===== src/rtl/pipelined_shifter.sv =====
// Pipelined barrel shifter for the execute stage.
// Supports SLL/SRL/SRA/ROL/ROR over a power-of-two WIDTH. The log2(WIDTH)
// shift levels are spread across PIPE_STAGES register stages. A valid/ready
// handshake provides backpressure, flush kills everything in flight, and a
// side-band tag travels with each operation.
//
// Ports:
//   clk, rst_n          clock, synchronous active-low reset
//   flush               kill all in-flight operations at the next edge
//   in_valid/in_ready   input handshake (in_ready depends only on the output side)
//   in_a                operand to be shifted
//   in_b                register shift amount (only the low SHW bits are used)
//   in_shamt            immediate shift amount
//   in_use_imm          1 selects in_shamt, 0 selects in_b
//   in_mode             000 SLL, 001 SRL, 010 SRA, 011 ROL, 100 ROR, others illegal
//   in_tag              side-band tag (destination register index)
//   out_valid/out_ready output handshake
//   out_data            shift result
//   out_tag             tag of the result
//   out_illegal         result came from an illegal mode (data passed through)
module pipelined_shifter #(
    parameter int unsigned WIDTH       = 32,
    parameter int unsigned PIPE_STAGES = 2,
    parameter int unsigned TAG_W       = 5
) (
    input  logic                       clk,
    input  logic                       rst_n,
    input  logic                       flush,
    input  logic                       in_valid,
    output logic                       in_ready,
    input  logic [WIDTH-1:0]           in_a,
    input  logic [WIDTH-1:0]           in_b,
    input  logic [$clog2(WIDTH)-1:0]   in_shamt,
    input  logic                       in_use_imm,
    input  logic [2:0]                 in_mode,
    input  logic [TAG_W-1:0]           in_tag,
    output logic                       out_valid,
    input  logic                       out_ready,
    output logic [WIDTH-1:0]           out_data,
    output logic [TAG_W-1:0]           out_tag,
    output logic                       out_illegal
);

    localparam int unsigned SHW = $clog2(WIDTH);
    // Levels handled per stage; the last stage takes whatever remains.
    localparam int unsigned LPS = (SHW + PIPE_STAGES - 1) / PIPE_STAGES;

    localparam logic [2:0] MODE_SLL = 3'b000;
    localparam logic [2:0] MODE_SRL = 3'b001;
    localparam logic [2:0] MODE_SRA = 3'b010;
    localparam logic [2:0] MODE_ROL = 3'b011;
    localparam logic [2:0] MODE_ROR = 3'b100;

    // Everything that travels down the pipe with an operation.
    typedef struct packed {
        logic [WIDTH-1:0] data;
        logic [SHW-1:0]   amt;
        logic [2:0]       mode;
        logic [TAG_W-1:0] tag;
        logic             ill;
        logic             sign;
    } stage_t;

    stage_t                 stg_q [PIPE_STAGES];
    logic [PIPE_STAGES-1:0] vld_q;

    stage_t                 src [PIPE_STAGES];
    stage_t                 nxt [PIPE_STAGES];
    logic [PIPE_STAGES-1:0] src_vld;
    stage_t                 in_pl;
    logic                   advance;

    // One logarithmic level: shift or rotate by 2^k. Illegal modes pass through.
    function automatic logic [WIDTH-1:0] shift_level(
        input logic [WIDTH-1:0] d,
        input logic [2:0]       mode,
        input logic             sign,
        input int unsigned      k
    );
        logic [2*WIDTH-1:0] ext;
        int unsigned        sh;
        sh          = 32'd1 << k;
        // SRA fills with the original operand's sign bit, not the current MSB.
        ext         = {{WIDTH{sign}}, d} >> sh;
        shift_level = d;
        case (mode)
            MODE_SLL: shift_level = d << sh;
            MODE_SRL: shift_level = d >> sh;
            MODE_SRA: shift_level = ext[WIDTH-1:0];
            MODE_ROL: shift_level = (d << sh) | (d >> (WIDTH - sh));
            MODE_ROR: shift_level = (d >> sh) | (d << (WIDTH - sh));
            default:  shift_level = d;
        endcase
    endfunction

    // Stall the whole pipe only when a result sits unconsumed at the output.
    assign advance  = !vld_q[PIPE_STAGES-1] || out_ready;
    assign in_ready = advance;

    // Stage inputs and the levels each stage applies.
    always_comb begin
        in_pl      = '0;
        in_pl.data = in_a;
        in_pl.amt  = in_use_imm ? in_shamt : in_b[SHW-1:0];
        in_pl.mode = in_mode;
        in_pl.tag  = in_tag;
        in_pl.ill  = (in_mode > MODE_ROR);
        in_pl.sign = in_a[WIDTH-1];

        src     = '{default: '0};
        nxt     = '{default: '0};
        src_vld = '0;

        src[0]     = in_pl;
        src_vld[0] = in_valid;
        for (int unsigned s = 1; s < PIPE_STAGES; s++) begin
            src[s]     = stg_q[s-1];
            src_vld[s] = vld_q[s-1];
        end

        for (int unsigned s = 0; s < PIPE_STAGES; s++) begin
            nxt[s] = src[s];
            for (int unsigned k = 0; k < SHW; k++) begin
                if ((k / LPS) == s && src[s].amt[k]) begin
                    nxt[s].data = shift_level(nxt[s].data, src[s].mode, src[s].sign, k);
                end
            end
        end
    end

    // Pipeline registers: reset beats flush, flush beats advance.
    always_ff @(posedge clk) begin
        if (!rst_n) begin
            vld_q <= '0;
            for (int unsigned s = 0; s < PIPE_STAGES; s++) begin
                stg_q[s] <= '0;
            end
        end else if (flush) begin
            vld_q <= '0;
        end else if (advance) begin
            vld_q <= src_vld;
            for (int unsigned s = 0; s < PIPE_STAGES; s++) begin
                stg_q[s] <= nxt[s];
            end
        end
    end

    assign out_valid   = vld_q[PIPE_STAGES-1];
    assign out_data    = stg_q[PIPE_STAGES-1].data;
    assign out_tag     = stg_q[PIPE_STAGES-1].tag;
    assign out_illegal = stg_q[PIPE_STAGES-1].ill;

    // Upper in_b bits are ignored by design; last-stage control fields are not needed.
    logic unused_bits;
    assign unused_bits = ^{in_b[WIDTH-1:SHW], stg_q[PIPE_STAGES-1].amt,
                           stg_q[PIPE_STAGES-1].mode, stg_q[PIPE_STAGES-1].sign};

endmodule


===== config.mk =====
export PLATFORM = ihp-sg13g2
export DESIGN_NAME = pipelined_shifter
export DESIGN_NICKNAME = d
export VERILOG_FILES = /design/src/rtl/pipelined_shifter.sv
export SDC_FILE = /design/constraint.sdc
export NUM_CORES = 1
export LEC_CHECK = 0
export BUFFER_PORTS_ARGS = -buffer_cell sg13g2_buf_2
export CAP_MARGIN = 20
export CORE_MARGIN = 35
export CORE_UTILIZATION = 56
export DETAILED_ROUTE_END_ITERATION = 7
export GPL_TIMING_DRIVEN = 0
export PLACE_DENSITY = 0.84
export SETUP_SLACK_MARGIN = 0.1
export SLEW_MARGIN = 20
export SYNTH_ARGS = -nofsm -noshare
export SYNTH_HDL_FRONTEND = slang
export SYNTH_SLANG_ARGS = --single-unit

===== constraint.sdc =====
create_clock -name clk -period 1.5 [get_ports clk]
set_input_delay 0.375 -clock clk [delete_from_list [all_inputs] [get_ports clk]]
set_output_delay 0.375 -clock clk [all_outputs]
set_load 0.1 [all_outputs]

===== ihp-sg13g2_excerpts/config.mk =====
# Some lines of ihp-sg13g2/config.mk
# The design's config.mk overrides what is set with ?=.
export DONT_USE_CELLS += \
sg13g2_lgcp_1 \
sg13g2_sighold \
sg13g2_slgcp_1 \
sg13g2_dfrbp_2
export IO_PLACER_V ?= Metal2
export IO_PLACER_H ?= Metal3
export CORE_MARGIN ?= 17.5
export PLACE_DENSITY ?= 0.65
export MIN_ROUTING_LAYER    ?= Metal2
export MAX_ROUTING_LAYER    ?= Metal5

===== ihp-sg13g2_excerpts/tech.lef =====
# Some lines of ihp-sg13g2/lef/sg13g2_tech.lef
LAYER Metal1
  TYPE ROUTING ;
  DIRECTION HORIZONTAL ;
  PITCH 0.42 ;
  WIDTH 0.16 ;
END Metal1
LAYER Metal2
  TYPE ROUTING ;
  DIRECTION VERTICAL ;
  PITCH 0.48 ;
  WIDTH 0.20 ;
END Metal2
LAYER Metal3
  TYPE ROUTING ;
  DIRECTION HORIZONTAL ;
  PITCH 0.42 ;
  WIDTH 0.20 ;
END Metal3
LAYER Metal4
  TYPE ROUTING ;
  DIRECTION VERTICAL ;
  PITCH 0.48 ;
  WIDTH 0.20 ;
END Metal4
LAYER Metal5
  TYPE ROUTING ;
  DIRECTION HORIZONTAL ;
  PITCH 0.42 ;
  WIDTH 0.20 ;
END Metal5
# Some lines of ihp-sg13g2/lef/sg13g2_stdcell.lef
SITE CoreSite
  CLASS CORE ;
  SIZE 0.48 BY 3.78 ;
END CoreSite

===== ihp-sg13g2_excerpts/setRC.tcl =====
# Some lines of ihp-sg13g2/setRC.tcl
# Resistance in kohm and capacitance in pF, per um of wire. Final timing uses extracted values instead.
set_layer_rc -layer Metal2 -resistance 2.53519E-03 -capacitance 1.69121E-04
set_layer_rc -layer Metal3 -resistance 1.54329E-03 -capacitance 1.82832E-04
set_layer_rc -layer Metal4 -resistance 6.31424E-04 -capacitance 1.66454E-04
set_layer_rc -layer Metal5 -resistance 6.84051E-04 -capacitance 8.57431E-05
set_wire_rc -signal -resistance 2.07259E-03 -capacitance 1.73072E-04
set_wire_rc -clock -resistance 2.48603E-03 -capacitance 1.44812E-04

===== ihp-sg13g2_excerpts/cells.lib =====
/* Excerpt of the cell library that the flow read, with its values unchanged. Cells: for some kinds
   of gate, the type with the most instances after synthesis of the first run. It also covers part
   of the worst setup path after layout of the first run. Delay tables are given for some arcs of
   that path, cut to the rows and columns near its slews and loads. Of an arc's conditions, only
   those that set its delay on the path are kept. Further tables are examples, with their first few
   index points only. Everything else is left out. */
/* ihp-sg13g2/lib/sg13g2_stdcell_typ_1p20V_25C.lib */
library (sg13g2_stdcell_typ_1p20V_25C) {
  delay_model : table_lookup;
  capacitive_load_unit (1,pf);
  leakage_power_unit : "1pW";
  time_unit : "1ns";
  voltage_unit : "1V";
  nom_temperature : 25;
  nom_voltage : 1.2;
  operating_conditions (sg13g2_stdcell_typ_1p20V_25C) {
    process : 1;
    temperature : 25;
    voltage : 1.2;
  }
  power_lut_template (POWER_7x7ds1) {
    variable_1 : input_transition_time;
    variable_2 : total_output_net_capacitance;
  }
  lu_table_template (TIMING_DELAY_7x7ds1) {
    variable_1 : input_net_transition;
    variable_2 : total_output_net_capacitance;
  }
  cell (sg13g2_a22oi_1) {
    area : 10.8486;
    pin (Y) {
      direction : "output";
      function : "!((A1*A2)+(B1*B2))";
      timing () {
        related_pin : "A1";
        timing_sense : negative_unate;
        timing_type : combinational;
        when : "(A2 * B1)";
        cell_rise (TIMING_DELAY_7x7ds1) {
          index_1 ("0.0186, 0.0966");
          index_2 ("0.001, 0.0234");
          values ( \
            "0.0540753, 0.18555", \
            "0.082028, 0.218856" \
          );
        }
      }
    }
    pin (A1) {
      direction : "input";
      capacitance : 0.00310361;
    }
    pin (A2) {
      direction : "input";
      capacitance : 0.00309569;
    }
    pin (B1) {
      direction : "input";
      capacitance : 0.00303787;
    }
    pin (B2) {
      direction : "input";
      capacitance : 0.00301539;
    }
  }
  cell (sg13g2_buf_1) {
    area : 7.2576;
    cell_leakage_power : 110.317;
    pin (X) {
      direction : "output";
      function : "A";
    }
    pin (A) {
      direction : "input";
      capacitance : 0.00226339;
    }
  }
  cell (sg13g2_buf_16) {
    area : 45.36;
    pin (X) {
      direction : "output";
      function : "A";
      timing () {
        related_pin : "A";
        timing_sense : positive_unate;
        timing_type : combinational;
        cell_rise (TIMING_DELAY_7x7ds1) {
          index_1 ("0.0186, 0.0966");
          index_2 ("0.001, 0.3744, 0.624");
          values ( \
            "0.0559696, 0.129942, 0.174003", \
            "0.09361, 0.168776, 0.212744" \
          );
        }
      }
    }
    pin (A) {
      direction : "input";
      capacitance : 0.0170499;
    }
  }
  cell (sg13g2_buf_2) {
    area : 9.072;
    pin (X) {
      direction : "output";
      function : "A";
      timing () {
        related_pin : "A";
        timing_sense : positive_unate;
        timing_type : combinational;
        cell_rise (TIMING_DELAY_7x7ds1) {
          index_1 ("0.0966, 0.174");
          index_2 ("0.001, 0.0468");
          values ( \
            "0.0935084, 0.164723", \
            "0.117733, 0.190429" \
          );
        }
      }
    }
    pin (A) {
      direction : "input";
      capacitance : 0.00261926;
    }
  }
  cell (sg13g2_mux2_1) {
    area : 18.144;
    pin (X) {
      direction : "output";
      function : "(!S*A0)+(S*A1)";
      timing () {
        related_pin : "S";
        timing_sense : negative_unate;
        timing_type : combinational;
        when : "(A0 * !A1)";
        cell_fall (TIMING_DELAY_7x7ds1) {
          index_1 ("0.0186, 0.0966, 0.174");
          index_2 ("0.001, 0.0234");
          values ( \
            "0.138607, 0.204684", \
            "0.171992, 0.237997", \
            "0.193266, 0.259153" \
          );
        }
      }
    }
    pin (A0) {
      direction : "input";
      capacitance : 0.00278055;
    }
    pin (A1) {
      direction : "input";
      capacitance : 0.00288461;
    }
    pin (S) {
      direction : "input";
      capacitance : 0.00505031;
    }
  }
  cell (sg13g2_nand2_1) {
    area : 7.2576;
    cell_leakage_power : 81.2456;
    pin (Y) {
      direction : "output";
      function : "!(A*B)";
      internal_power () {
        related_pin : "B";
        rise_power (POWER_7x7ds1) {
          index_1 ("0.0186, 0.0966");
          index_2 ("0.001, 0.0234, 0.039");
          values ( \
            "0.00191815, 0.00206323, 0.00203896", \
            "0.00176814, 0.00192937, 0.00193448" \
          );
        }
      }
    }
    pin (A) {
      direction : "input";
      capacitance : 0.00288593;
    }
    pin (B) {
      direction : "input";
      capacitance : 0.00297812;
    }
  }
  cell (sg13g2_nor2_1) {
    area : 7.2576;
    pin (Y) {
      direction : "output";
      function : "!(A+B)";
      timing () {
        related_pin : "A";
        timing_sense : negative_unate;
        timing_type : combinational;
        cell_fall (TIMING_DELAY_7x7ds1) {
          index_1 ("0.0966, 0.174, 0.3294, 0.6408");
          index_2 ("0.001, 0.0234, 0.039");
          values ( \
            "0.0514367, 0.123247, 0.160424", \
            "0.0665129, 0.158645, 0.202051", \
            "0.0866908, 0.21205, 0.267323", \
            "0.113926, 0.290583, 0.365769" \
          );
        }
      }
    }
    pin (A) {
      direction : "input";
      capacitance : 0.00304068;
    }
    pin (B) {
      direction : "input";
      capacitance : 0.00291906;
    }
  }
  cell (sg13g2_o21ai_1) {
    area : 9.072;
    cell_leakage_power : 126.64;
    pin (Y) {
      direction : "output";
      function : "!((A1+A2)*B1)";
      timing () {
        related_pin : "A2";
        timing_sense : negative_unate;
        timing_type : combinational;
        cell_rise (TIMING_DELAY_7x7ds1) {
          index_1 ("0.0186, 0.0966");
          index_2 ("0.001, 0.0234");
          values ( \
            "0.0584838, 0.216364", \
            "0.0878974, 0.251992" \
          );
        }
      }
      internal_power () {
        related_pin : "B1";
        rise_power (POWER_7x7ds1) {
          index_1 ("0.0186, 0.0966");
          index_2 ("0.001, 0.0234, 0.039");
          values ( \
            "0.00172614, 0.00224959, 0.00224182", \
            "0.00156982, 0.00200902, 0.00204874" \
          );
        }
      }
    }
    pin (A1) {
      direction : "input";
      capacitance : 0.00337155;
    }
    pin (A2) {
      direction : "input";
      capacitance : 0.0033406;
    }
    pin (B1) {
      direction : "input";
      capacitance : 0.00320963;
    }
  }
  cell (sg13g2_or2_1) {
    area : 9.072;
    pin (X) {
      direction : "output";
      function : "(A+B)";
      timing () {
        related_pin : "B";
        timing_sense : positive_unate;
        timing_type : combinational;
        cell_fall (TIMING_DELAY_7x7ds1) {
          index_1 ("0.0186, 0.0966, 0.174");
          index_2 ("0.001, 0.0234, 0.039");
          values ( \
            "0.0860163, 0.150795, 0.186651", \
            "0.117977, 0.183621, 0.219802", \
            "0.140645, 0.207804, 0.244218" \
          );
        }
      }
    }
    pin (A) {
      direction : "input";
      capacitance : 0.00246875;
    }
    pin (B) {
      direction : "input";
      capacitance : 0.00229712;
    }
  }
}

; Yosys cells after proc, flatten, opt, wreduce, memory -nomap -nowiden
; Memories as Yosys holds them, arrays and structs flattened.
; Index checks and enable logic that the tools add are counted.
[op_classes]
add_sub_neg = 0
n_mul = 0
n_div = 0
magnitude_cmp = 1
eq_ne = 8
shift = 0
muxes = 18
bitwise = 12
n_reduce_logical = 6
[op_table]
columns = operator, n
row1 = $pmux 32 s5, 4
row2 = $mux 32, 5
row3 = $pmux 32 s4, 1
row4 = $mux 47, 2
row5 = $or 16x32->32, 1
row6 = $or 24x32->32, 1
row7 = $or 28x32->32, 1
row8 = $or 30x32->32, 1
row9 = $or 31x32->32, 1
row10 = $or 32x1->32, 1
row11 = $or 32x2->32, 1
row12 = $or 32x4->32, 1
row13 = $or 32x8->32, 1
row14 = $eq 3x2->1 const B, 4
row15 = $eq 3x1->1 const B, 2
row16 = $eq 3x3->1 const B, 2
row17 = $logic_not 3->1, 2
row18 = $mux 1, 5
row19 = $mux 5, 1
row20 = $reduce_or 2->1, 2
row21 = $gt 3x3->1 const B, 1
row22 = $or 1x1->1, 2
row23 = $logic_not 1->1, 1
row24 = $logic_or 1x1->1, 1
row25 = $not 1->1, 1
[word_totals]
reg_bits = 2
latch_bits = 0
ramBits = 94
rom_bits = 0
output_inout_bits = 40
wordCells = 47
mem_count = 1
[mem_list]
columns = name, depth, width, read_ports, rd_clocked_by_memory_dff, write_ports, line
row1 = stg_q, 2, 47, 2, 0, 2, 64  ; stage_t stg_q [PIPE_STAGES];

; Depth between registers and ports, before layout
; Gate-level depths: netlist of the first run.
[depth]
ltp_word = 10
depth_mapped = 11
mapped_depth_nobuf = 7

; Worst setup path before layout of the first run
; OpenSTA, ideal clock, no wires.
[synth_timing]
path_type = flip-flop to flip-flop
from = reg vld_q[1]
to = mem stg_q[0][41] in the netlist's numbering
arrival_ns = 1.678
required_ns = 1.356
setup_slack_ns = -0.322
path_stages_with_launch = 11
period_less_slack_ns = 1.822
path_cell_list = dfrbpq_1 > nand2b_1 > buf_1 > nand2_1 > and2_1 > buf_2 > buf_2 > a221oi_1 > inv_1 > a221oi_1 > a221oi_1
[synth_lines]
columns = item, line
row1 = from (decl), 65  ; logic [PIPE_STAGES-1:0] vld_q;
row2 = from (signal assigned), 141  ; vld_q <= src_vld;
row3 = to (decl), 64

; The excerpt's cells in the synthesized netlist of the first run
[synth_cell_usage]
columns = lib_cell, n, total_area_um2
row1 = o21ai_1, 190, 1723.7
row2 = nand2_1, 183, 1328.1
row3 = buf_1, 112, 812.9
row4 = a22oi_1, 79, 857.0
row5 = nor2_1, 70, 508.0
row6 = buf_2, 56, 508.0
row7 = mux2_1, 40, 725.8
row8 = or2_1, 28, 254.0
row9 = buf_16, 2, 90.7
row10 = other types (27), 697, 10639.6
row11 = total, 1457, 17447.9

; Slew, load and delay along the final worst setup path of the first run
; With extracted wires. A load is pins plus wire; the timer also models wire resistance, so a delay can differ from the table's value at that load.
[layout_launch]
path_type = input port to flip-flop
port_arrival_ns = 0.3750
[layout_path_arcs]
columns = lib_cell, pins, edges, input_wire_delay_ns, input_transition_ns, fanout, load_cap_pF, arc_delay_ns
row1 = buf_16, A -> X, rise -> rise, 0.0004, 0.0008, 3, 0.0203, 0.0511
row2 = mux2_1, S -> X, rise -> fall, 0.0005, 0.0181, 1, 0.0156, 0.1813
row3 = buf_8, A -> X, fall -> fall, 0.0003, 0.0716, 5, 0.0379, 0.1013
row4 = buf_16, A -> X, fall -> fall, 0.0006, 0.0303, 3, 0.0360, 0.0748
row5 = buf_16, A -> X, fall -> fall, 0.0010, 0.0229, 3, 0.0346, 0.0710
row6 = buf_16, A -> X, fall -> fall, 0.0007, 0.0224, 2, 0.0271, 0.0694
row7 = buf_16, A -> X, fall -> fall, 0.0007, 0.0211, 4, 0.0448, 0.0717
row8 = buf_8, A -> X, fall -> fall, 0.0013, 0.0240, 2, 0.0132, 0.0699
row9 = or2_1, B -> X, fall -> fall, 0.0002, 0.0207, 2, 0.0150, 0.1273
row10 = a221oi_1, B2 -> Y, fall -> rise, 0.0002, 0.0635, 1, 0.0186, 0.2811
row11 = nor2_1, A -> Y, rise -> fall, 0.0007, 0.2920, 1, 0.0086, 0.1219
row12 = a22oi_1, A1 -> Y, fall -> rise, 0.0001, 0.0829, 1, 0.0095, 0.1285
row13 = buf_2, A -> X, rise -> rise, 0.0002, 0.1148, 3, 0.0258, 0.1376
row14 = o21ai_1, A2 -> Y, rise -> fall, 0.0008, 0.0642, 1, 0.0052, 0.0718
row15 = o21ai_1, A2 -> Y, fall -> rise, 0.0000, 0.0727, 1, 0.0070, 0.1226
[layout_capture]
arrival_ns = 2.0639
required_ns = 1.6561
setup_slack_ns = -0.4078

==> summary.txt, run 1 <==
Finish
  – Final #Nets: approximately 2,000
  – Final cell count without fillers: between 1,500 and 2,000
  – Layout area overhead: 45.0%
  – Share of cells above drive strength 1: between 20% and 30%
  – Number of diodes: 0
  – Fillers: 946
  – Post-route cell area: between 20,000 and 30,000 um2

Timing
  – Final setup vio count: 64
  – Worst setup margin: -408 ps
  – Pins Over Slew Limit: 0
  – Pins over their fanout limit: 1
  – Max Fclk: 524 MHz
  – TNS Setup: -13,150 ps
  – Clock skew: roughly 12 ps
  – Worst Tran Pin Value: approximately 420 ps
  – Final hold vios: 0
  – Slew HR: approximately 83%
  – Tmin final: 1910 ps
  – RSZ-0062 raised after global routing: yes
  – Crit share post-route: 127%

Die
  – Die Y: about 250 um
  – # Taps: 0
  – Rows: 45
  – Initial core utilization: 58.2%
  – I/O pin cnt: approximately 120
  – Die area: 60,800 um2
  – Core area: 30,000 um2
  – Die width: between 200 and 250 um

Synthesis
  – Cell variety after synth: 36
  – Syn. warnings: 1
  – Main synth FF type: dfrbpq_1
  – Compound-gate portion of the synthesized area: 32.5%
  – Count leader, synth: o21ai_1
  – Flop and latch count out of synthesis: 84
  – Post-synthesis simple-gate area fraction: approximately 27%
  – Sequential share of the synthesized area: a little under a quarter
  – Synth top area cells: dfrbpq_1 24%, o21ai_1 9.9%, a221oi_1 8.9%
  – Largest family of logic cells by synthesized area: compound AO/OA/AOI/OAI gates
  – Top post-synthesis cells by count: 190 x o21ai_1, 183 x nand2_1, 112 x buf_1
  – Syn Inst Count: 1,457
  – Dominant cell type by area after synthesis: dfrbpq_1
  – Syn Area/Cell: 12.0 um2
  – Area of the mapped netlist: around 17,000 um2
  – Xor-xnor portion of the synthesized cell area: 0.416%
  – Post-synth top area share: a little under a quarter
  – Multiplexer share of the synthesized area: under 10%

Hold path
  – Hold Crit Depth: 3
  – WHS Endpoint: stg_q[0][5]
  – Min-delay worst type: input pin to flop
  – Hold Path Origin: in_tag[3]

Drt
  – Total Wirelength: around 85,000 um
  – Per-cell routed wire length: 43.6 um
  – Drt first pass iters: 7
  – Detail Route Antenna Nets: 0
  – DR iter-0 viols: around 3,200
  – Routed vias: between 15,000 and 20,000
  – Vias/cell: 8.58
  – DRC violations left: 0

Global route
  – Number of global-route vias before repair: 14,100
  – Largest net degree at the start of global routing: 17
  – Initial antenna violation count: 0
  – First-pass GRT wire length: 110,000 um
  – Remaining global-route overflow: 0
  – Gr usage total: 15.8%

Clock tree
  – Clock slew at reported path FFs: approximately 30 ps
  – H-Tree Depth: 4
  – Latest clock arrival within the worst-skew pair: about 300 ps
  – CTS tree: done
  – Num CTS Buffers: 17
  – Clk buf depth: 2
  – # clock sinks: 84
  – Root Driver: buf_8

Critical path
  – R2R Setup Slk: -210 ps
  – Critical-path top delay cell: a221oi_1
  – Critical path's largest stage delay: around 280 ps
  – RR Endpoint: stg_q[0][84]
  – Most frequent CP cell: buf_16
  – Ordered list of cells on the worst path: buf_16 > mux2_1 > buf_8 > buf_16 > buf_16 > buf_16 > buf_16 > buf_8 > or2_1 > a221oi_1 > nor2_1 > a22oi_1 > buf_2 > o21ai_1 > o21ai_1
  – CP max FO: 5
  – CP arrival: a little over 2000 ps
  – Critical Path Start Type: input pin
  – CP startpoint: in_use_imm
  – Crit path kind: input pin to flop
  – Cells on worst reg2reg path: 13
  – CP Capture Type: flop
  – Req. time, crit path: about 1700 ps
  – Reg-to-Reg Start: stg_q[0][8]

Run status
  – Failing checks: max-fanout violations, negative setup slack
  – Status: finished with violations

Placed design
  – Placed cell areas: a little under 20,000 um2
  – Final GP Congestion: ~0.62
  – Cell count after placement: 1,736
  – Port bufs: slightly above 70
  – DP HPWL: 51,700 um

Run
  – Max-cap check violation count: 0

Pwr
  – Lkg Pwr: about 600 nW
  – VDD IR-drop max: approximately 10,000 uV
  – P per Cell Area: around 400 nW/um2
## critical path, delay by kind of cell
family | cells | cell delay (ps)
mux | 1 | 180
compound gates | 4 | 600
simple gates | 2 | 250
buf+inv | 8 | 640
## cell families after synthesis
group / after synthesis
AND/OR/NAND/NOR: 539
AO/OA/AOI/OAI: 528
XOR/XNOR: 5
other: 1
buffers and inverters: 258
multiplexers: 42
flip-flops: 84
## per-layer routing
| layer | global-route usage [%] | vias up | wire length (um) |
|---|---|---|---|
| Metal1 | - | 6200 | - |
| Metal2 | 34.8 | 7075 | 28800 |
| Metal3 | 21.5 | 2703 | 28800 |
| Metal4 | 8.09 | 707 | 23100 |
| Metal5 | 0.729 | - | 4150 |
## timing repair
action	in CTS	in global routing
hold endpoints to repair	0	0
hold buffers	0	0
setup buffers	120	57
pin swaps	192	126
resized for setup	394	85
endpoints found under the setup margin	80	75
## per-stage QoR
stage	total power [mW]	setup slack [ps]	utilization, %	hold slack, ps
6_report	10.0	-408	84.4	248
5_1_grt	10.2	-421	84.4	216
4_1_cts	9.33	-112	80.6	217
3_5_place_dp	6.17	-1260	66.0	275
3_3_place_gp	5.99	-604	63.0	271
2_1_floorplan	5.27	-119	-	267
## how the worst max path moves through the flow
stage                     cells after the start  slack [ps]           end
after detailed placement                     13       -1260  stg_q[0][34]
after floorplan                              10        -120  stg_q[0][41]
final                                        15        -410  stg_q[0][32]
after global placement                       10        -600  stg_q[0][41]
after global routing                         15        -420  stg_q[0][32]
after CTS                                    14        -110  stg_q[0][34]
## sequential cells by signal, summed over array words and instances, names as in the netlist
signal  flops
stg_q      82
vld_q       2
## final cells by class
| class | count | area, um2 | area share (%) |
|---|---|---|---|
| Clock inverter | 12 | 65.3 | 0.258 |
| Inverter | 69 | 388 | 1.53 |
| Multi-Input combinational cell | 1114 | 11500 | 45.6 |
| Tie cell | 84 | 610 | 2.41 |
| Buffer | 189 | 2730 | 10.8 |
| Clock buffer | 20 | 771 | 3.05 |
| Timing Repair Buffer | 373 | 5070 | 20.0 |
| Sequential cell | 84 | 4120 | 16.3 |
## layout by cell type (no fill, tap or decap), types with 15 or more instances in the layout
cell and count:
buf_4 34, and3_1 19, a22oi_1 79, nand2_2 26, buf_2 164, nand4_1 16
tiehi 84, buf_16 62, a221oi_1 107, nand2b_1 28, inv_1 78, buf_1 234
o21ai_1 190, buf_8 88, nor2_1 62, nor3_1 15, a21oi_2 27, nand2_1 158
a21o_1 42, nand3_1 81, and2_1 37, mux2_1 40, a21oi_1 82, dfrbpq_1 80
or2_1 28
## report_power, final
| part | switching [mW] | internal (mW) | total [mW] |
|---|---|---|---|
| sequential | 0.102 | 3.32 | 3.42 |
| clock | 0.798 | 1.64 | 2.44 |
| combinational | 2.51 | 1.67 | 4.18 |
Power figures use the tool's default switching activity.
==> inputs of run 2 (changes only) <==
Settings changed: CORE_MARGIN 35 to 25.
==> summary.txt, run 2 (synthesis gave the netlist of run 1 again) <==
Timing
  – Worst Tran Pin Value: 366 ps
  – Final setup vio count: between 60 and 70
  – RSZ-0062 raised after global routing: yes
  – Worst setup margin: -473 ps
  – Slew HR: a little under nine tenths
  – Clock skew: approximately 54 ps
  – TNS Setup: -14,860 ps
  – Tmin final: slightly below 2000 ps
  – Max Fclk: around 510 MHz
  – Pins over their fanout limit: 1
  – Pins Over Slew Limit: 0
  – Crit share post-route: 132%
  – Final hold vios: 0

Pwr
  – Clk pwr share: 24.4%
  – Switching power: between 3 and 4 mW
  – P_int: between 6 and 7 mW
  – Overall Power: 10.1 mW
  – P per Cell Area: 397 nW/um2
  – Sequential share of power: between 30% and 40%
  – Sw frac: approximately a third
  – Combinational power share: a little over two fifths
  – VDD IR-drop max: a little under 20,000 uV
  – Lkg Pwr: 619 nW

Finish
  – Number of diodes: 0
  – Most common cell after layout, fill and taps aside: buf_1
  – Fillers: around 1,000
  – Leading registers by flop count: stg_q (82), vld_q (2)
  – Register Area: 4120 um2
  – Largest Register: stg_q
  – Most frequent cells in the layout: 222 x buf_1, 190 x o21ai_1, 158 x buf_2
  – Multi-input gate area: around 12,000 um2
  – Final #Nets: 2,006
  – Max reg flops: just over 80
  – Share of cells above drive strength 1: roughly 24%
  – Layout area overhead: 45.5%

Global route
  – Metal3 Use GR: between 20 and 30%
  – GRT busiest layer: Metal2
  – Remaining global-route overflow: 0
  – Largest net degree at the start of global routing: 17
  – Number of global-route vias before repair: about 14,000
  – Metal2 global-route usage: between 40 and 50%
  – Initial antenna violation count: 0
  – Metal4 usage in global routing: approximately 11%
  – Gr usage total: a little under a fifth
  – First-pass GRT wire length: 108,000 um

Drt
  – Detail Route Antenna Nets: 0
  – Vias/cell: 8.69
  – Drt first pass iters: 8
  – Per-cell routed wire length: 43.7 um
  – DR iter-0 viols: 3,506
  – Routed vias: between 15,000 and 20,000
  – DRC violations left: between 50 and 60
  – Total Wirelength: approximately 85,000 um

Clock tree
  – # clock sinks: 84
  – Root Driver: buf_8
  – Hold buffer count at cts: 0
  – Clock slew at reported path FFs: 30 ps
  – H-Tree Depth: 4
  – Num CTS Buffers: 17
  – Clk buf depth: 2
  – CTS tree: done
  – Latest clock arrival within the worst-skew pair: around 340 ps

Placed design
  – Final GP Congestion: around 0.66
  – Port bufs: 71
  – DP HPWL: around 50,000 um
  – Place WS: -1270 ps

Critical path
  – Critical path's top delay family: compound AO/OA/AOI/OAI gates
  – Ordered list of cells on the worst path: buf_16 > mux2_1 > buf_8 > and2_1 > buf_8 > buf_4 > a22oi_1 > a221oi_1 > a221oi_1 > buf_2 > a221oi_1 > nor3_2
  – Critical-path top delay cell: a221oi_1
  – Req. time, crit path: 1680 ps
  – CP max FO: 5
  – CP arrival: approximately 2200 ps
  – CP bufs+invs: 5
  – Critical Path Start Type: input pin
  – Most frequent CP cell: a221oi_1
  – Critical path's largest stage delay: between 300 and 400 ps
  – Crit path kind: input pin to flop
  – CP Capture Type: flop

Run
  – Max-cap check violation count: 0

Die
  – Die Y: about 230 um
  – Die width: around 230 um
  – Die area: about 51,000 um2
  – I/O pin cnt: 123
  – Initial core utilization: between 50% and 60%
  – # Taps: 0
  – Core area: between 30,000 and 40,000 um2
  – Rows: between 40 and 50

Run status
  – Failing checks: design-rule violations, max-fanout violations, negative setup slack
  – Status: finished with violations

Hold path
  – Min-delay worst type: input pin to flop
## run 2: final timing paths
path / start / end / slack [ps] / cells after the start
hold / removal: in_tag[3] / stg_q[0][5] / 230 / 3
hold reg to reg: stg_q[0][77] / stg_q[0][77] / 280 / 2
setup / recovery: in_use_imm / stg_q[0][33] / -470 / 12
setup reg to reg: stg_q[0][8] / stg_q[0][93] / -200 / 13
## run 2: through the flow
stage | utilization (%) | cell area, um2 | hold slack [ps] | std cells
2_1_floorplan | - | 18200 | 267 | 1540
3_3_place_gp | 61.8 | 18900 | 270 | 1611
3_5_place_dp | 64.7 | 19800 | 274 | 1736
4_1_cts | 79.4 | 24300 | 239 | 1881
5_1_grt | 83.1 | 25400 | 221 | 1936
6_report | 83.1 | 25400 | 226 | 1936
## run 2: metal layers
| metal | part of all wire (%) | vias to the layer above | wire length, um |
|---|---|---|---|
| Metal1 | - | 6195 | - |
| Metal2 | 33 | 7105 | 28300 |
| Metal3 | 34 | 2743 | 28400 |
| Metal4 | 28 | 785 | 23700 |
| Metal5 | 5.0 | - | 4260 |
## run 2: final cells by class
class / count / share of cell area, %
Sequential cell: 84 / 16.2
Tie cell: 84 / 2.40
Clock buffer: 20 / 3.04
Multi-Input combinational cell: 1114 / 46.0
Timing Repair Buffer: 364 / 19.9
Inverter: 69 / 1.51
Buffer: 189 / 10.7
Clock inverter: 12 / 0.257
## run 2: power by group through the flow
stage / Sequential [mW] / Combinational, mW / Clock [mW]
2_1_floorplan: 3.74 / 1.53 / 0
4_1_cts: 3.40 / 3.50 / 2.44
3_3_place_gp: 3.42 / 2.57 / 0
6_report: 3.42 / 4.20 / 2.45
3_5_place_dp: 3.43 / 2.74 / 0
5_1_grt: 3.43 / 4.24 / 2.55
## run 2: tightest hold or removal path, stage by stage
cell and delay, ps:
buf_2 60, inv_1 30, o21ai_1 50
## run 2: timing repair
action	in CTS	in global routing
resized for setup	417	93
hold endpoints to repair	0	0
setup endpoints to repair	73	72
setup buffers	113	55
gates cloned	0	0
pin swaps	202	132
==> inputs of run 3 (changes only) <==
Settings changed: SLEW_MARGIN 20 to unset.
Clock period 1.5 ns to 1.8 ns, I/O delays scaled along.
==> summary.txt, run 3 (synthesis gave the netlist of run 1 again) <==
Run status
  – Status: finished with violations
  – Failing checks: design-rule violations, max-fanout violations, negative setup slack

Pwr
  – Overall Power: 7.61 mW
  – Sequential share of power: roughly 37%
  – VDD IR-drop max: about 14,000 uV
  – Lkg Pwr: ~680 nW
  – Combinational power share: approximately 37%
  – Clk pwr share: a little over a quarter
  – P per Cell Area: approximately 340 nW/um2
  – P_int: a little over 5 mW
  – Sw frac: 32.7%
  – Switching power: between 2 and 2.5 mW

Drt
  – Routed vias: roughly 15,000
  – Drt first pass iters: 8
  – DR iter-0 viols: between 2,000 and 3,000
  – Detail Route Antenna Nets: 0
  – Vias/cell: 8.03
  – Total Wirelength: 69,200 um
  – Per-cell routed wire length: about 38 um
  – DRC violations left: 13

Hold path
  – Min-delay worst type: flop to flop

Die
  – Die width: ~230 um
  – # Taps: 0
  – I/O pin cnt: around 120
  – Die Y: roughly 230 um
  – Die area: just over 50,000 um2
  – Core area: ~30,000 um2
  – Initial core utilization: between 50% and 60%
  – Rows: 46

Timing
  – Hold Slack: 279 ps
  – Final hold vios: 0
  – Clock skew: approximately 20 ps
  – Worst Tran Pin Value: roughly 360 ps
  – Slew HR: between 80% and 90%
  – RSZ-0062 raised after global routing: yes
  – Worst setup margin: -48.4 ps
  – Final setup vio count: 14
  – Crit share post-route: 103%
  – Max Fclk: 541 MHz
  – Pins over their fanout limit: 1
  – Tmin final: around 1800 ps
  – Pins Over Slew Limit: 0

Global route
  – Largest net degree at the start of global routing: 17
  – Remaining global-route overflow: 0
  – Number of global-route vias before repair: approximately 13,000
  – Gr usage total: 16.0%
  – Initial antenna violation count: 0
  – First-pass GRT wire length: 92,800 um

Clock tree
  – CTS tree: done
  – Clk buf depth: 2
  – Clock slew at reported path FFs: about 30 ps
  – Num CTS Buffers: 17
  – # clock sinks: 84
  – Root Driver: buf_8
  – Latest clock arrival within the worst-skew pair: roughly 320 ps
  – H-Tree Depth: 4

Finish
  – Fillers: ~1,400
  – Share of cells above drive strength 1: 17.5%
  – Max reg flops: 82
  – Multi-input gate area: 11,300 um2
  – Layout area overhead: 29.4%
  – Number of diodes: 0
  – Most frequent cells in the layout: 200 x buf_1, 190 x o21ai_1, 176 x nand2_1
  – Largest Register: stg_q
  – Final #Nets: about 1,900
  – Leading registers by flop count: stg_q (82), vld_q (2)
  – Most common cell after layout, fill and taps aside: buf_1
  – Register Area: 4120 um2

Critical path
  – R2R Setup Slk: 130 ps
  – RR Endpoint: stg_q[0][93]
  – Reg-to-Reg Start: stg_q[0][9]
  – CP Capture Type: flop
  – Critical Path Start Type: input pin
  – Crit path to: stg_q[0][43]
  – Req. time, crit path: ~2000 ps
  – CP startpoint: in_mode[0]
  – Cells on worst reg2reg path: 13
  – CP arrival: around 2000 ps
  – Crit path kind: input pin to flop
  – CP max FO: 8

Placed design
  – Final GP Congestion: between 0.6 and 0.7
  – Port bufs: approximately 70
  – DP HPWL: about 50,000 um

Run
  – Max-cap check violation count: 0
==> run 3: changes by cell type in the layout (fill, tap and decap cells not counted), moves of 4 or more <==
cell | before | now
buf_16 | 59 | 31
nand2_2 | 38 | 8
nor2_2 | 15 | 7
buf_4 | 39 | 44
nand2_1 | 146 | 176
buf_8 | 95 | 47
and2_2 | 4 | 0
a21oi_1 | 66 | 100
and2_1 | 40 | 44
buf_1 | 222 | 200
a21oi_2 | 43 | 9
nor2_1 | 58 | 66
==> run 3: worst max-delay path: stages <==
cell	delay, ps
buf_8	60
nor2_1	70
buf_2	140
buf_2	150
buf_4	150
nor2_1	100
o21ai_1	160
buf_2	130
and2_1	130
a221oi_1	110
or3_1	200
a221oi_1	140
==> run 3: cell type report <==
class | count | area share, %
buffer | 189 | 9.49
sequential | 84 | 18.2
inverter | 69 | 1.70
timing repair buffer | 276 | 14.0
clock inverter | 12 | 0.289
tie | 84 | 2.70
multi-input combinational | 1114 | 50.3
clock buffer | 17 | 3.32
==> run 3: metal layers <==
layer,part of all wire [%],GRT usage (%),wire (um),vias to the layer above
Metal5,3.9,0.528,2680,-
Metal1,-,-,-,6002
Metal3,37,22.8,25400,2015
Metal2,36,36.3,24600,6328
Metal4,24,6.53,16500,466
==> run 3: worst min path at each step <==
stage                  from      endpoint  slack [ps]  depth (start not counted)
6_report       stg_q[0][65]  stg_q[0][65]         280                          2
3_5_place_dp   stg_q[0][65]  stg_q[0][65]         280                          2
4_1_cts        stg_q[0][74]  stg_q[0][74]         280                          2
2_1_floorplan   stg_q[0][1]   stg_q[0][1]         270                          2
3_3_place_gp   stg_q[0][75]  stg_q[0][75]         270                          2
5_1_grt        stg_q[0][65]  stg_q[0][65]         290                          2
==> run 3: power groups by stage <==
stage / Sequential, mW / Clock, mW / Combinational (mW)
CTS: 2.83 / 2.01 / 2.43
detailed placement: 2.86 / 0 / 2.25
finish: 2.84 / 1.98 / 2.80
global placement: 2.85 / 0 / 2.11
floorplan: 3.12 / 0 / 1.25
global route: 2.85 / 2.08 / 2.90
==> run 3: repair_timing <==
item,in CTS,in global routing
pin swaps,38,88
setup endpoints to repair,64,62
gates resized for setup,162,103
hold buffers,0,0
setup buffers,33,47
==> run 3: metrics by stage <==
step	cell area, um2	TNS (ps)	std cells	utilization [%]	worst slack (ps)
after floorplan	18100	0	1540	-	101
after global placement	18700	-7030	1611	61.2	-356
after detailed placement	19600	-30400	1736	64.2	-996
after CTS	21400	0	1798	70.1	77.6
after global routing	22600	-147	1845	73.9	-42.2
final	22600	-302	1845	73.9	-48.4
